**config.mk**
```make
export PLATFORM = ihp-sg13g2
export DESIGN_NAME = pc_inc_logic_flat
export DESIGN_NICKNAME = d
export VERILOG_FILES = /design/src/rtl/pc_inc_logic_if.sv /design/src/rtl/pc_inc_logic.sv /design/src/flat_wrapper.sv
export SDC_FILE = /design/constraint.sdc
export NUM_CORES = 1
export LEC_CHECK = 0
export ABC_AREA = 0
export BUFFER_PORTS_ARGS = -buffer_cell sg13g2_buf_4
export CAP_MARGIN = 40
export CORE_ASPECT_RATIO = 1.75
export CORE_UTILIZATION = 30
export CTS_BUF_LIST = sg13g2_buf_4
export CTS_CLUSTER_DIAMETER = 100
export DETAILED_ROUTE_END_ITERATION = 10
export GPL_TIMING_DRIVEN = 0
export PLACE_DENSITY = 0.63
export SYNTH_ARGS = -nofsm -noshare
export SYNTH_HDL_FRONTEND = slang
export SYNTH_SLANG_ARGS = --single-unit
```
**constraint.sdc**
```tcl
create_clock -name clk -period 2.1 [get_ports clk]
set_input_delay 0.21 -clock clk [delete_from_list [all_inputs] [get_ports clk]]
set_output_delay 0.21 -clock clk [all_outputs]
set_load 0.005 [all_outputs]
```
**src/rtl/pc_inc_logic_if.sv**
```systemverilog
// PC increment bus: select/vector inputs toward the PC logic, registered PC/fetch status back.
// master drives requests and select bytes; slave is the PC logic itself.
interface pc_inc_logic_if;
    logic        i_pc;
    logic [7:0]  pcls_data;
    logic [7:0]  pchs_data;
    logic [7:0]  data_in;
    logic        vec_ready;
    logic [7:0]  pcl_out;
    logic [7:0]  pch_out;
    logic [15:0] vec_addr;
    logic        vec_req;
    logic        run;
    logic        page_cross;

    modport master (
        output i_pc, pcls_data, pchs_data, data_in, vec_ready,
        input  pcl_out, pch_out, vec_addr, vec_req, run, page_cross
    );

    modport slave (
        input  i_pc, pcls_data, pchs_data, data_in, vec_ready,
        output pcl_out, pch_out, vec_addr, vec_req, run, page_cross
    );
endinterface

```
**src/rtl/pc_inc_logic.sv**
```systemverilog
// Reset-vector fetch then PC reload/increment; all outputs registered, 1-cycle latency.
// Vector fetch stalls indefinitely while vec_ready is low; RUN never stalls.
module pc_inc_logic (
    input  logic           clk,
    input  logic           rst,
    pc_inc_logic_if.slave  bus
);
    typedef enum logic [1:0] {
        ST_VEC_LO = 2'd0,
        ST_VEC_HI = 2'd1,
        ST_RUN    = 2'd2
    } state_t;

    state_t      state_q, state_d;

    logic [7:0]  pcl_q, pcl_d;
    logic [7:0]  pch_q, pch_d;
    logic [15:0] addr_q, addr_d;
    logic        req_q, req_d;
    logic        run_q, run_d;
    logic        page_q, page_d;
    logic [15:0] pc_sum;

    assign pc_sum = {bus.pchs_data, bus.pcls_data} + {15'd0, bus.i_pc};

    always_ff @(posedge clk or posedge rst) begin
        if (rst) begin
            state_q <= ST_VEC_LO;
        end else begin
            state_q <= state_d;
        end
    end

    always_comb begin
        state_d = state_q;
        case (state_q)
            ST_VEC_LO: if (bus.vec_ready) state_d = ST_VEC_HI;
            ST_VEC_HI: if (bus.vec_ready) state_d = ST_RUN;
            ST_RUN:    state_d = ST_RUN;
            default:   state_d = ST_VEC_LO;
        endcase
    end

    // Next values of the output flops; hold unless the current state updates them.
    always_comb begin
        pcl_d  = pcl_q;
        pch_d  = pch_q;
        addr_d = addr_q;
        req_d  = req_q;
        run_d  = run_q;
        page_d = 1'b0;
        case (state_q)
            ST_VEC_LO: begin
                if (bus.vec_ready) begin
                    pcl_d  = bus.data_in;
                    addr_d = 16'hFFFD;
                end
            end
            ST_VEC_HI: begin
                if (bus.vec_ready) begin
                    pch_d = bus.data_in;
                    req_d = 1'b0;
                    run_d = 1'b1;
                end
            end
            ST_RUN: begin
                {pch_d, pcl_d} = pc_sum;
                page_d         = bus.i_pc & (bus.pcls_data == 8'hFF);
            end
            default: begin
                pcl_d  = 8'h00;
                pch_d  = 8'h00;
                addr_d = 16'hFFFC;
                req_d  = 1'b1;
                run_d  = 1'b0;
            end
        endcase
    end

    always_ff @(posedge clk or posedge rst) begin
        if (rst) begin
            pcl_q  <= 8'h00;
            pch_q  <= 8'h00;
            addr_q <= 16'hFFFC;
            req_q  <= 1'b1;
            run_q  <= 1'b0;
            page_q <= 1'b0;
        end else begin
            pcl_q  <= pcl_d;
            pch_q  <= pch_d;
            addr_q <= addr_d;
            req_q  <= req_d;
            run_q  <= run_d;
            page_q <= page_d;
        end
    end

    assign bus.pcl_out    = pcl_q;
    assign bus.pch_out    = pch_q;
    assign bus.vec_addr   = addr_q;
    assign bus.vec_req    = req_q;
    assign bus.run        = run_q;
    assign bus.page_cross = page_q;
endmodule

```
**src/flat_wrapper.sv**
```systemverilog
// flat-port wrapper written by rule: the top's interface ports become plain ports
module pc_inc_logic_flat 
  (clk, rst, bus_i_pc, bus_pcls_data, bus_pchs_data, bus_data_in, bus_vec_ready, bus_pcl_out, bus_pch_out, bus_vec_addr, bus_vec_req, bus_run, bus_page_cross);
  pc_inc_logic_if bus_i ();
  input  logic clk;
  input  logic rst;
  input wire logic [$bits(bus_i.i_pc)-1:0] bus_i_pc;
  input wire logic [$bits(bus_i.pcls_data)-1:0] bus_pcls_data;
  input wire logic [$bits(bus_i.pchs_data)-1:0] bus_pchs_data;
  input wire logic [$bits(bus_i.data_in)-1:0] bus_data_in;
  input wire logic [$bits(bus_i.vec_ready)-1:0] bus_vec_ready;
  output wire logic [$bits(bus_i.pcl_out)-1:0] bus_pcl_out;
  output wire logic [$bits(bus_i.pch_out)-1:0] bus_pch_out;
  output wire logic [$bits(bus_i.vec_addr)-1:0] bus_vec_addr;
  output wire logic [$bits(bus_i.vec_req)-1:0] bus_vec_req;
  output wire logic [$bits(bus_i.run)-1:0] bus_run;
  output wire logic [$bits(bus_i.page_cross)-1:0] bus_page_cross;
  assign bus_i.i_pc = bus_i_pc;
  assign bus_i.pcls_data = bus_pcls_data;
  assign bus_i.pchs_data = bus_pchs_data;
  assign bus_i.data_in = bus_data_in;
  assign bus_i.vec_ready = bus_vec_ready;
  assign bus_pcl_out = bus_i.pcl_out;
  assign bus_pch_out = bus_i.pch_out;
  assign bus_vec_addr = bus_i.vec_addr;
  assign bus_vec_req = bus_i.vec_req;
  assign bus_run = bus_i.run;
  assign bus_page_cross = bus_i.page_cross;
  pc_inc_logic u_core (.clk(clk), .rst(rst), .bus(bus_i));
endmodule
```
After elaboration in Yosys (flattened, before gate mapping) --
Index checks and enable logic that the tools add are counted.
Cells by class: $add $sub $neg 1, equal/unequal tests 5, muxes and demuxes 13, bitwise operators 5, reductions and logical operators 8
Operator list (count):
- 8-bit case mux with 3 select lines | 2
- 16-bit case mux with 2 select lines | 1
- 16-bit by 1-bit adder with 16-bit output | 1
- 16-bit two-way mux | 1
- 2-bit AND reduction | 5
- 8-bit equality test, second input constant | 1
- 8-bit two-way mux | 1
- 2-bit case mux with 3 select lines | 1
- 2-bit two-way mux | 2
- 2-bit inequality test, second input constant | 2
- 1-bit inverter | 4
- 1-bit case mux with 2 select lines | 2
- 2-bit OR reduction | 2
- 1-bit two-way mux | 3
- 2-bit by 1-bit equality test with 1-bit output, second input constant | 1
- 2-bit equality test, second input constant | 1
- 2-bit logical NOT | 1
- 1-bit AND | 1
Word-level totals: bits in registers 37, input bits 28, output and inout port bits 35, logic and storage cells 39

Logic depth before layout (Yosys ltp) --
Gate-level depths: netlist of the first run.
depth after elaboration 4, mapped depth 6, depth with buffers taken out 4

Least setup slack after synthesis of the first run --
Ideal clock, no wire load.
path kind input to register, start point input port bus_pcls_data[2], end point register u_core.pch_q[4] (netlist: u_core.bus.pch_out[4]), library setup time 0.139 ns, arrival time 0.847 ns, required time 1.961 ns, slack 1.115 ns, cell stages on the path 5, buffers on the path 1, path through nand4_1 buf_1 nor4_1 xnor2_1 a221oi_1
Between the ends: word-level cells in the longest chain between the ends 2
Ends and longest elaborated chain:
- from (decl) | line flat_wrapper.sv:8 | input wire logic [$bits(bus_i.pcls_data)-1:0] bus_pcls_data;
- 16-bit by 1-bit adder with 16-bit output | line pc_inc_logic.sv:24 | assign pc_sum = {bus.pchs_data, bus.pcls_data} + {15'd0, bus.i_pc};
- 8-bit case mux with 3 select lines | line pc_inc_logic.sv:52 | case (state_q)
- to (signal assigned) | line pc_inc_logic.sv:90 | pch_q <= pch_d;
- to (decl) | line pc_inc_logic.sv:17 | logic [7:0] pch_q, pch_d;
Every way passes these cells. A chain may end at the register's enable or synchronous reset.

Final worst setup path of the first run --
start point register u_core.state_q[0], end point register u_core.pcl_q[3] (netlist: u_core.bus.pcl_out[3])
Between the ends: word-level cells in the longest chain between the ends 3, elaborated cells between the ends (all ways) 7, those cells by class eq/ne (3); mux (1); bitwise (1); reduce/logical (2)
Ends and longest elaborated chain:
- from (decl) | line pc_inc_logic.sv:14 | state_t state_q, state_d;
- from (signal assigned) | line pc_inc_logic.sv:30 | state_q <= state_d;
- 2-bit logical NOT / 2-bit by 1-bit equality test with 1-bit output (equally long branches) | line pc_inc_logic.sv:52
- 2-bit inequality test (no line) / 1-bit inverter (equally long branches)
- 2-bit AND reduction (no line)
- to (signal assigned) | line pc_inc_logic.sv:89 | pcl_q <= pcl_d;
- to (decl) | line pc_inc_logic.sv:16 | logic [7:0] pcl_q, pcl_d;
Several ways; a longest one is shown, not always the timed one.

==> results of run 1 <==
per-stage QoR:
step                       util  power, mW
after floorplan               -       1.17
after global placement    0.406       1.48
after detailed placement  0.416       1.51
after CTS                 0.426       1.69
after global routing      0.426       1.79
final                     0.426       1.68
per-layer routing:
layer   part of all wire  vias to the layer above  global-route usage  wire (µm)
Metal1                 -                      700                   -          -
Metal2              0.58                      526               0.156       3470
Metal3              0.39                       23              0.0695       2360
Metal4             0.030                        0             0.00306        183
Metal5                 0                        -                   0          0
logic make-up (layout without fill, tap and decap cells):
kind of cell | after synthesis | count (layout) | synth area share
muxes | 9 | 9 | 0.0665
other | 2 | 15 | 0.00591
xor gates and xnor gates | 16 | 16 | 0.0945
and+or+nand+nor | 53 | 53 | 0.189
buffers and inverters | 32 | 96 | 0.0901
AOI/OAI and AO/OA | 29 | 29 | 0.115
DFF | 22 | 22 | 0.439
state kept, by name, summed over array words and instances (netlist names):
name and flops:
u_core.bus.run 1, u_core.bus.page_cross 1, u_core.bus.vec_addr 1, u_core.state_q 2, u_core.bus.vec_req 1, u_core.bus.pcl_out 8, u_core.bus.pch_out 8
layout make-up:
type / instances / area [µm²] / share of cell area
timing repair buffer: 57 / 748 / 0.221
inverter: 9 / 49.0 / 0.0145
buffer: 23 / 172 / 0.0510
clock inverter: 2 / 10.9 / 0.00322
multi-input combinational: 107 / 1140 / 0.338
clock buffer: 5 / 72.6 / 0.0215
sequential: 22 / 1080 / 0.319
tie: 15 / 109 / 0.0322
Yosys cell counts, types with 2 or more instances:
cell type and n:
xnor2_1 12, nor2b_1 4, o21ai_1 18, and2_1 4
nor4_1 5, nand2b_1 2, inv_1 9, buf_1 20
nor2_1 7, mux2_1 9, nand4_1 4, a21oi_1 2
nand3_1 6, a22oi_1 8, nand2_1 16, dfrbpq_1 22
nor3_1 3, buf_2 3, xor2_1 4
power by group:
part	switching, mW	total [mW]	internal [mW]
Sequential	0.0658	0.888	0.822
Clock	0.0915	0.182	0.0906
Combinational	0.273	0.609	0.336
Total	0.430	1.68	1.25
final timing paths:
kind                       depth (start not counted)  slack [ns]                                end                               from
min reg2reg                                        2        0.29  u_core.bus.pcl_out[1]$_DFFE_PP0P_  u_core.bus.pcl_out[1]$_DFFE_PP0P_
max reg2reg                                        6        0.87  u_core.bus.pcl_out[3]$_DFFE_PP0P_      u_core.state_q[0]$_DFFE_PP0P_
max in group asynchronous                          4        1.40  u_core.bus.pcl_out[0]$_DFFE_PP0P_                                rst
max                                                6        0.87  u_core.bus.pcl_out[3]$_DFFE_PP0P_      u_core.state_q[0]$_DFFE_PP0P_
min in group asynchronous                          3        0.38      u_core.state_q[1]$_DFFE_PP0P_                                rst
min                                                3        0.23      u_core.state_q[0]$_DFFE_PP0P_                      bus_vec_ready
critical path, stage by stage (launching register included):
cell and delay [ns]:
dfrbpq_1 0.18, buf_2 0.09, buf_1 0.15, nand2b_1 0.24, buf_1 0.15, buf_1 0.17, o21ai_1 0.12
layout by cell type (no fill, tap or decap), drive strengths merged, types with 5 or more instances in the layout:
master,Yosys,layout
buf,23,85
nand3,6,6
tiehi,1,14
nor2,7,7
mux2,9,9
a22oi,8,8
o21ai,18,18
nand2,16,16
dfrbpq,22,22
xnor2,12,12
nor4,5,5
inv,9,11
==> results.yml, run 1 <==
clocking:
  post-cts-setup-buffers: 0
  htree_num_levels: 2
  cts_tree: "done"
  clock_sinks: 22
  cts_buffers: 5
  cts_resized: 0
  clk_latency_ns: 0.19
  cts_root_buf: "buf_4"
  clockBufferDepth: 2
  clk_pin_slew_ns: 0.04
  holdBufCountCts: 0
grt:
  grt_pass1_vias: 1301
  grt_first_pass_wirelength_mm: 9.08
  grtUsageTotal: 0.0540
  grt-ovfl-total: 0
  grt_max_degree: 9
  antenna_found_initial: 0
routing:
  ant_nets: 0
  drtPass1Iterations: 4
  route.detailed.drc: 0
  vias: 1249
  finalWirelength_mm: 6.01
  viasPerCell: 5.20
  wl_per_cell_um: 25.1
  drt_iter0_drc: 84
setup_path:
  cp_max_fo: 8
  end_kind: "flop"
  criticalPathCategory: "flop to flop"
  worstPathRequired_ns: 2.16
  worstPathArrival_ns: 1.29
  cp-start-kind: "flop"
placed_design:
  post_dp_cell_area_mm2: 0.00330
  gp_congestion: 0.528
  port_buffers: 46
  placed_cells: 233
  pre_cts_slack_ns: 0.783
  dp_hpwl_mm: 5.13
sta:
  tns_ns: 0
  finClkSkew_ns: 0.00336
  hold_viol_final: 0
  finalWorstPathRequiredPeriod_ns: 1.23
  setup_slack_ns: 0.869
  setup_viol: 0
  drv_fanout: 0
  worst_slew_pin_slew_ns: 0.312
  max_freq_mhz: 813
  final_max_slew_viol_count: 0
  relSlewSlack: 0.876
  rsz0062_at_grt: "false"
  finalHoldWorstSlack_ns: 0.228
  post-route-period-util: 0.586
run:
  maxCapViolCount: 0
finish:
  layout-area-overhead-vs-synth_pct: 37.7
  drive_gt1_frac: 0.225
  fin_area_mm2: 0.00338
  fin_cells: 240
  fill_cells: 511
  nets: 268
  antenna_cells: 0
synthesis:
  yosysTopAreaCell: "dfrbpq_1"
  synth_warnings: 1
  ys_ff_latch: 22
  syn_inst: 163
  synth_area_leaders: "dfrbpq_1 44%, xnor2_1 7.1%, mux2_1 6.6%, o21ai_1 6.6%, buf_1 5.9%"
  netlist.area_leader.share: 0.439
  synth.distinct_cells: 24
  ys_seq_area_frac: 0.439
  avgSynthCellArea_um2: 15.1
  ys.flop_type: "dfrbpq_1"
  synth_area_mm2: 0.00246
worst_hold_path:
  hold_path_class: "input pin to flop"
die:
  initial_core_util: 0.310
  tap-cell-count: 0
  fp.dieH_um: 155
  rows: 31
  die_x_um: 103
  io_pins: 63
  core_mm2: 0.00793
  dieArea_mm2: 0.0160
pwr:
  irDropWorstVdd_v: 0.00301
  p_leak_nw: 301
  powerDensity_mw_per_mm2: 497
run_status:
  status: "completed"
Power figures use the tool's default switching activity.
==> run 2: changes to the inputs <==
--- a/config.mk
+++ b/config.mk
@@ -14,7 +14,7 @@
 export CTS_CLUSTER_DIAMETER = 100
 export DETAILED_ROUTE_END_ITERATION = 10
 export GPL_TIMING_DRIVEN = 0
-export PLACE_DENSITY = 0.63
+export PLACE_DENSITY = 0.65
 export SYNTH_ARGS = -nofsm -noshare
 export SYNTH_HDL_FRONTEND = slang
 export SYNTH_SLANG_ARGS = --single-unit
==> constraint.sdc (replaced) <==
create_clock -name clk -period 1.1 [get_ports clk]
set_input_delay 0.11 -clock clk [delete_from_list [all_inputs] [get_ports clk]]
set_output_delay 0.11 -clock clk [all_outputs]
set_load 0.005 [all_outputs]
==> results.yml, run 2 (synthesized netlist as in run 1, its figures left out) <==
run_status:
  status: "completed"
clocking:
  clk_pin_slew_ns: 0.04
  cts_root_buf: "buf_4"
  clk_latency_ns: 0.19
  clock_sinks: 22
  cts_tree: "done"
  clockBufferDepth: 2
  htree_num_levels: 2
  cts_buffers: 5
die:
  core_mm2: 0.00793
  rows: 31
  tap-cell-count: 0
  initial_core_util: 0.310
  dieArea_mm2: 0.0160
  io_pins: 63
  die_x_um: 103
  fp.dieH_um: 155
setup_path:
  cp_num_buf_inv: 4
  end_kind: "flop"
  cp_max_fo: 8
  path_cells: "buf_2 > buf_2 > nand2b_1 > buf_1 > buf_2 > o21ai_1"
  worstPathRequired_ns: 1.16
  worstPathArrival_ns: 1.10
  cp-start-kind: "flop"
  rr_worst_depth: 6
  criticalPathCategory: "flop to flop"
  cp.depth: 6
  cpMaxStageDelayCell: "dfrbpq_1"
  cpLargestDelayFamily: "buffers and inverters"
  max_stage_delay_ns: 0.18
  cpMostUsedCell: "buf_2"
grt:
  grtUsageTotal: 0.0540
  antenna_found_initial: 0
  grt-ovfl-total: 0
  grt_first_pass_wirelength_mm: 9.06
  grt_max_degree: 9
  grt_pass1_vias: 1377
pwr:
  power_frac_comb: 0.369
  p_switching_mw: 0.827
  finalPower_mw: 3.23
  irDropWorstVdd_v: 0.0147
  powerDensity_mw_per_mm2: 949
  p_int_mw: 2.40
  clkPwrFrac: 0.107
  p_sw_frac: 0.256
  pwr-share-seq: 0.524
  p_leak_nw: 301
routing:
  vias: 1254
  route.metal3.wl_mm: 2.42
  ant_nets: 0
  drt_iter0_drc: 94
  viasPerCell: 5.20
  wl_metal2_mm: 3.35
  drtPass1Iterations: 4
  finalWirelength_mm: 6.06
  route.metal4.wl_um: 294
  route.detailed.drc: 0
  wl_per_cell_um: 25.1
placed_design:
  port_buffers: 46
  post_dp_cell_area_mm2: 0.00330
  pre_cts_slack_ns: -0.139
  gp_congestion: 0.501
  placed_cells: 233
  dp_hpwl_mm: 5.18
sta:
  drv_fanout: 0
  hold_viol_final: 0
  finClkSkew_ns: 0.00323
  relSlewSlack: 0.878
  setup_viol: 0
  setup_slack_ns: 0.0550
  post-route-period-util: 0.950
  finalHoldWorstSlack_ns: 0.140
  max_freq_mhz: 957
  rsz0062_at_grt: "false"
  worst_slew_pin_slew_ns: 0.307
  finalWorstPathRequiredPeriod_ns: 1.04
  final_max_slew_viol_count: 0
finish:
  most-common-layout-cells: "51 x buf_4, 29 x buf_1, 22 x dfrbpq_1"
  fin_area_mm2: 0.00340
  layout_commonest_cell: "buf_4"
  nets: 269
  antenna_cells: 0
  fin_cells: 241
  layout-area-overhead-vs-synth_pct: 38.5
  drive_gt1_frac: 0.245
worst_hold_path:
  whs_path_depth: 3
  hold_path_class: "input pin to flop"
run:
  maxCapViolCount: 0
## run 2: cell types whose count changed in the layout (fill, tap and decap cells not counted)
| cell | previous run | this run |
|---|---|---|
| buf_2 | 3 | 6 |
| buf_1 | 31 | 29 |
| nor2_1 | 7 | 6 |
| nor2_2 | 0 | 1 |
| nor2b_1 | 4 | 3 |
| nor2b_2 | 0 | 1 |
## run 2: worst paths after layout
check	start	to	slack, ns
setup reg to reg	u_core.state_q[0]$_DFFE_PP0P_	u_core.bus.pcl_out[6]$_DFFE_PP0P_	0.06
setup / recovery	u_core.state_q[0]$_DFFE_PP0P_	u_core.bus.pcl_out[6]$_DFFE_PP0P_	0.06
hold reg to reg	u_core.bus.pcl_out[1]$_DFFE_PP0P_	u_core.bus.pcl_out[1]$_DFFE_PP0P_	0.29
hold / removal	bus_pchs_data[7]	u_core.bus.pch_out[7]$_DFFE_PP0P_	0.14
max in group asynchronous	rst	u_core.bus.pcl_out[1]$_DFFE_PP0P_	0.51
min in group asynchronous	rst	u_core.bus.pch_out[7]$_DFFE_PP0P_	0.27
## run 2: layer usage
metal	GRT usage	vias to the layer above	share of wire
Metal1	-	703	-
Metal2	0.153	512	0.55
Metal3	0.0690	39	0.40
Metal4	0.00582	0	0.049
Metal5	0	-	0
## run 2: area by class of cell
cell class,count,area [µm²]
fillers,506,4530
multi-input cells,107,1150
flip-flops and latches,22,1080
repair buffers,58,760
plain buffers,23,172
tie cells,15,109
clock buffers,5,72.6
inverters,9,49.0
clock inverters,2,10.9
## run 2: power groups by stage
stage               Clock [mW]  Combinational, mW  Sequential, mW
floorplan                    0              0.556            1.68
global placement             0               1.12            1.71
detailed placement           0               1.18            1.71
CTS                      0.352               1.20            1.70
global route             0.382               1.31            1.72
finish                   0.346               1.19            1.69
## run 2: timing repair
item                                    in CTS  in global routing
resized for setup                            3                  2
gates cloned                                 0                  0
endpoints found under the setup margin       9                  8
setup buffers                                1                  0
endpoints found under the hold margin        0                  0
hold buffers                                 0                  0
## run 2: per-stage QoR
step	utilization	setup TNS, ns
2_1_floorplan	-	0
3_3_place_gp	0.406	0
3_5_place_dp	0.416	-1.20
4_1_cts	0.429	0
5_1_grt	0.429	0
6_report	0.429	0
## run 2: tightest hold or removal path, delay by kind of cell
kind | cells | cell delay, ns
buffers and inverters | 1 | 0.06
AO/OA/AOI/OAI | 1 | 0.05
XOR/XNOR | 1 | 0.08
==> run 3: changes to the inputs <==
--- a/config.mk
+++ b/config.mk
@@ -8,13 +8,15 @@
 export ABC_AREA = 0
 export BUFFER_PORTS_ARGS = -buffer_cell sg13g2_buf_4
 export CAP_MARGIN = 40
+export CELL_PAD_IN_SITES_DETAIL_PLACEMENT = 0
+export CELL_PAD_IN_SITES_GLOBAL_PLACEMENT = 1
 export CORE_ASPECT_RATIO = 1.75
 export CORE_UTILIZATION = 30
 export CTS_BUF_LIST = sg13g2_buf_4
 export CTS_CLUSTER_DIAMETER = 100
 export DETAILED_ROUTE_END_ITERATION = 10
 export GPL_TIMING_DRIVEN = 0
-export PLACE_DENSITY = 0.65
+export PLACE_DENSITY = 0.8
 export SYNTH_ARGS = -nofsm -noshare
 export SYNTH_HDL_FRONTEND = slang
 export SYNTH_SLANG_ARGS = --single-unit
==> results.yml, run 3 (synthesized netlist as in run 1, its figures left out) <==
clocking:
  cts_tree: "done"
  clockBufferDepth: 2
  clk_pin_slew_ns: 0.04
  cts_buffers: 5
  holdBufCountCts: 0
  htree_num_levels: 2
  cts_root_buf: "buf_4"
  clock_sinks: 22
  clk_latency_ns: 0.19
routing:
  viasPerCell: 5.28
  drt_iter0_drc: 78
  route.detailed.drc: 0
  ant_nets: 0
  vias: 1272
  drtPass1Iterations: 4
  wl_per_cell_um: 25.3
  finalWirelength_mm: 6.10
grt:
  grt_pass1_vias: 1375
  grtUsageTotal: 0.0542
  grt_max_degree: 9
  antenna_found_initial: 0
  grt-ovfl-total: 0
  grt_first_pass_wirelength_mm: 9.14
sta:
  setup_viol: 0
  relSlewSlack: 0.883
  tns_ns: 0
  max_freq_mhz: 988
  post-route-period-util: 0.920
  worst_slew_pin_slew_ns: 0.293
  rsz0062_at_grt: "false"
  hold_viol_final: 0
  finalHoldWorstSlack_ns: 0.128
  finalWorstPathRequiredPeriod_ns: 1.01
  drv_fanout: 0
  finClkSkew_ns: 0.00323
  final_max_slew_viol_count: 0
run:
  maxCapViolCount: 0
die:
  io_pins: 63
  fp.dieH_um: 155
  initial_core_util: 0.310
  die_x_um: 103
  dieArea_mm2: 0.0160
  tap-cell-count: 0
  core_mm2: 0.00793
  rows: 31
setup_path:
  end_kind: "flop"
  cp_max_fo: 8
  cp-start-kind: "flop"
  r2r-start: "u_core.state_q[0]$_DFFE_PP0P_"
  r2r_end: "u_core.bus.pcl_out[6]$_DFFE_PP0P_"
  criticalPathCategory: "flop to flop"
  rr_worst_depth: 6
  r2r_slack_ns: 0.09
  worstPathRequired_ns: 1.16
  worstPathArrival_ns: 1.07
worst_hold_path:
  whs_path_depth: 3
  min_from: "bus_pchs_data[7]"
  hold_path_class: "input pin to flop"
  holdPathEnd: "u_core.bus.pch_out[7]$_DFFE_PP0P_"
pwr:
  p_leak_nw: 300
  irDropWorstVdd_v: 0.00324
  powerDensity_mw_per_mm2: 957
finish:
  layout_commonest_cell: "buf_4"
  antenna_cells: 0
  most-common-layout-cells: "51 x buf_4, 30 x buf_1, 22 x dfrbpq_1"
  drive_gt1_frac: 0.245
  nets: 269
  layout-area-overhead-vs-synth_pct: 38.6
placed_design:
  port_buffers: 46
  gp_congestion: 0.503
  dp_hpwl_mm: 5.17
run_status:
  status: "completed"
## run 3: routing by layer
| layer | wire length [µm] | global-route usage | vias to the layer above | share of wire |
|---|---|---|---|---|
| Metal2 | 3510 | 0.155 | 547 | 0.58 |
| Metal3 | 2350 | 0.0695 | 26 | 0.39 |
| Metal5 | 0 | 0 | - | 0 |
| Metal1 | - | - | 699 | - |
| Metal4 | 240 | 0.00490 | 0 | 0.039 |
## run 3: stage by stage
step	instance area (µm²)	utilization	cells	worst slack (ns)	power, mW
6_report	3400	0.429	241	0.0876	3.26
5_1_grt	3400	0.429	241	0.00668	3.45
4_1_cts	3400	0.429	241	0.0475	3.27
3_5_place_dp	3300	0.416	233	-0.127	2.89
3_3_place_gp	3220	0.406	222	0.0266	2.83
2_1_floorplan	2550	-	176	0.215	2.24
## run 3: worst max-delay path by stage
stage	slack [ns]	end	startpoint
3_3_place_gp	0.03	u_core.bus.pch_out[4]$_DFFE_PP0P_	bus_pcls_data[1]
3_5_place_dp	-0.13	u_core.bus.pcl_out[6]$_DFFE_PP0P_	u_core.state_q[0]$_DFFE_PP0P_
5_1_grt	0.007	u_core.bus.pcl_out[2]$_DFFE_PP0P_	u_core.state_q[0]$_DFFE_PP0P_
4_1_cts	0.05	u_core.bus.pcl_out[6]$_DFFE_PP0P_	u_core.state_q[0]$_DFFE_PP0P_
6_report	0.09	u_core.bus.pcl_out[6]$_DFFE_PP0P_	u_core.state_q[0]$_DFFE_PP0P_
2_1_floorplan	0.21	u_core.bus.pch_out[4]$_DFFE_PP0P_	bus_pcls_data[2]
## run 3: repair_timing
| action | in CTS | in global routing |
|---|---|---|
| pin swaps | 0 | 0 |
| gates resized for setup | 3 | 2 |
| setup buffers | 1 | 0 |
| endpoints found under the setup margin | 11 | 7 |
## run 3: layout make-up
class	count	area [µm²]
plain buffers	23	172
clock inverters	2	10.9
clock buffers	5	72.6
repair buffers	58	758
multi-input cells	107	1150
fillers	505	4530
tie cells	15	109
inverters	9	49.0
flip-flops and latches	22	1080
## run 3: where the power goes
group          switching, mW  total [mW]  internal [mW]
registers              0.136        1.71           1.57
clock network          0.184       0.357          0.173
logic                  0.535        1.19          0.657
total                  0.856        3.26           2.40
## run 3: critical path, cell delays in order (launching register included)
cell and delay, ns:
dfrbpq_1 0.19, buf_2 0.09, buf_2 0.13, nand2b_1 0.12, buf_1 0.11, buf_2 0.13, o21ai_1 0.12
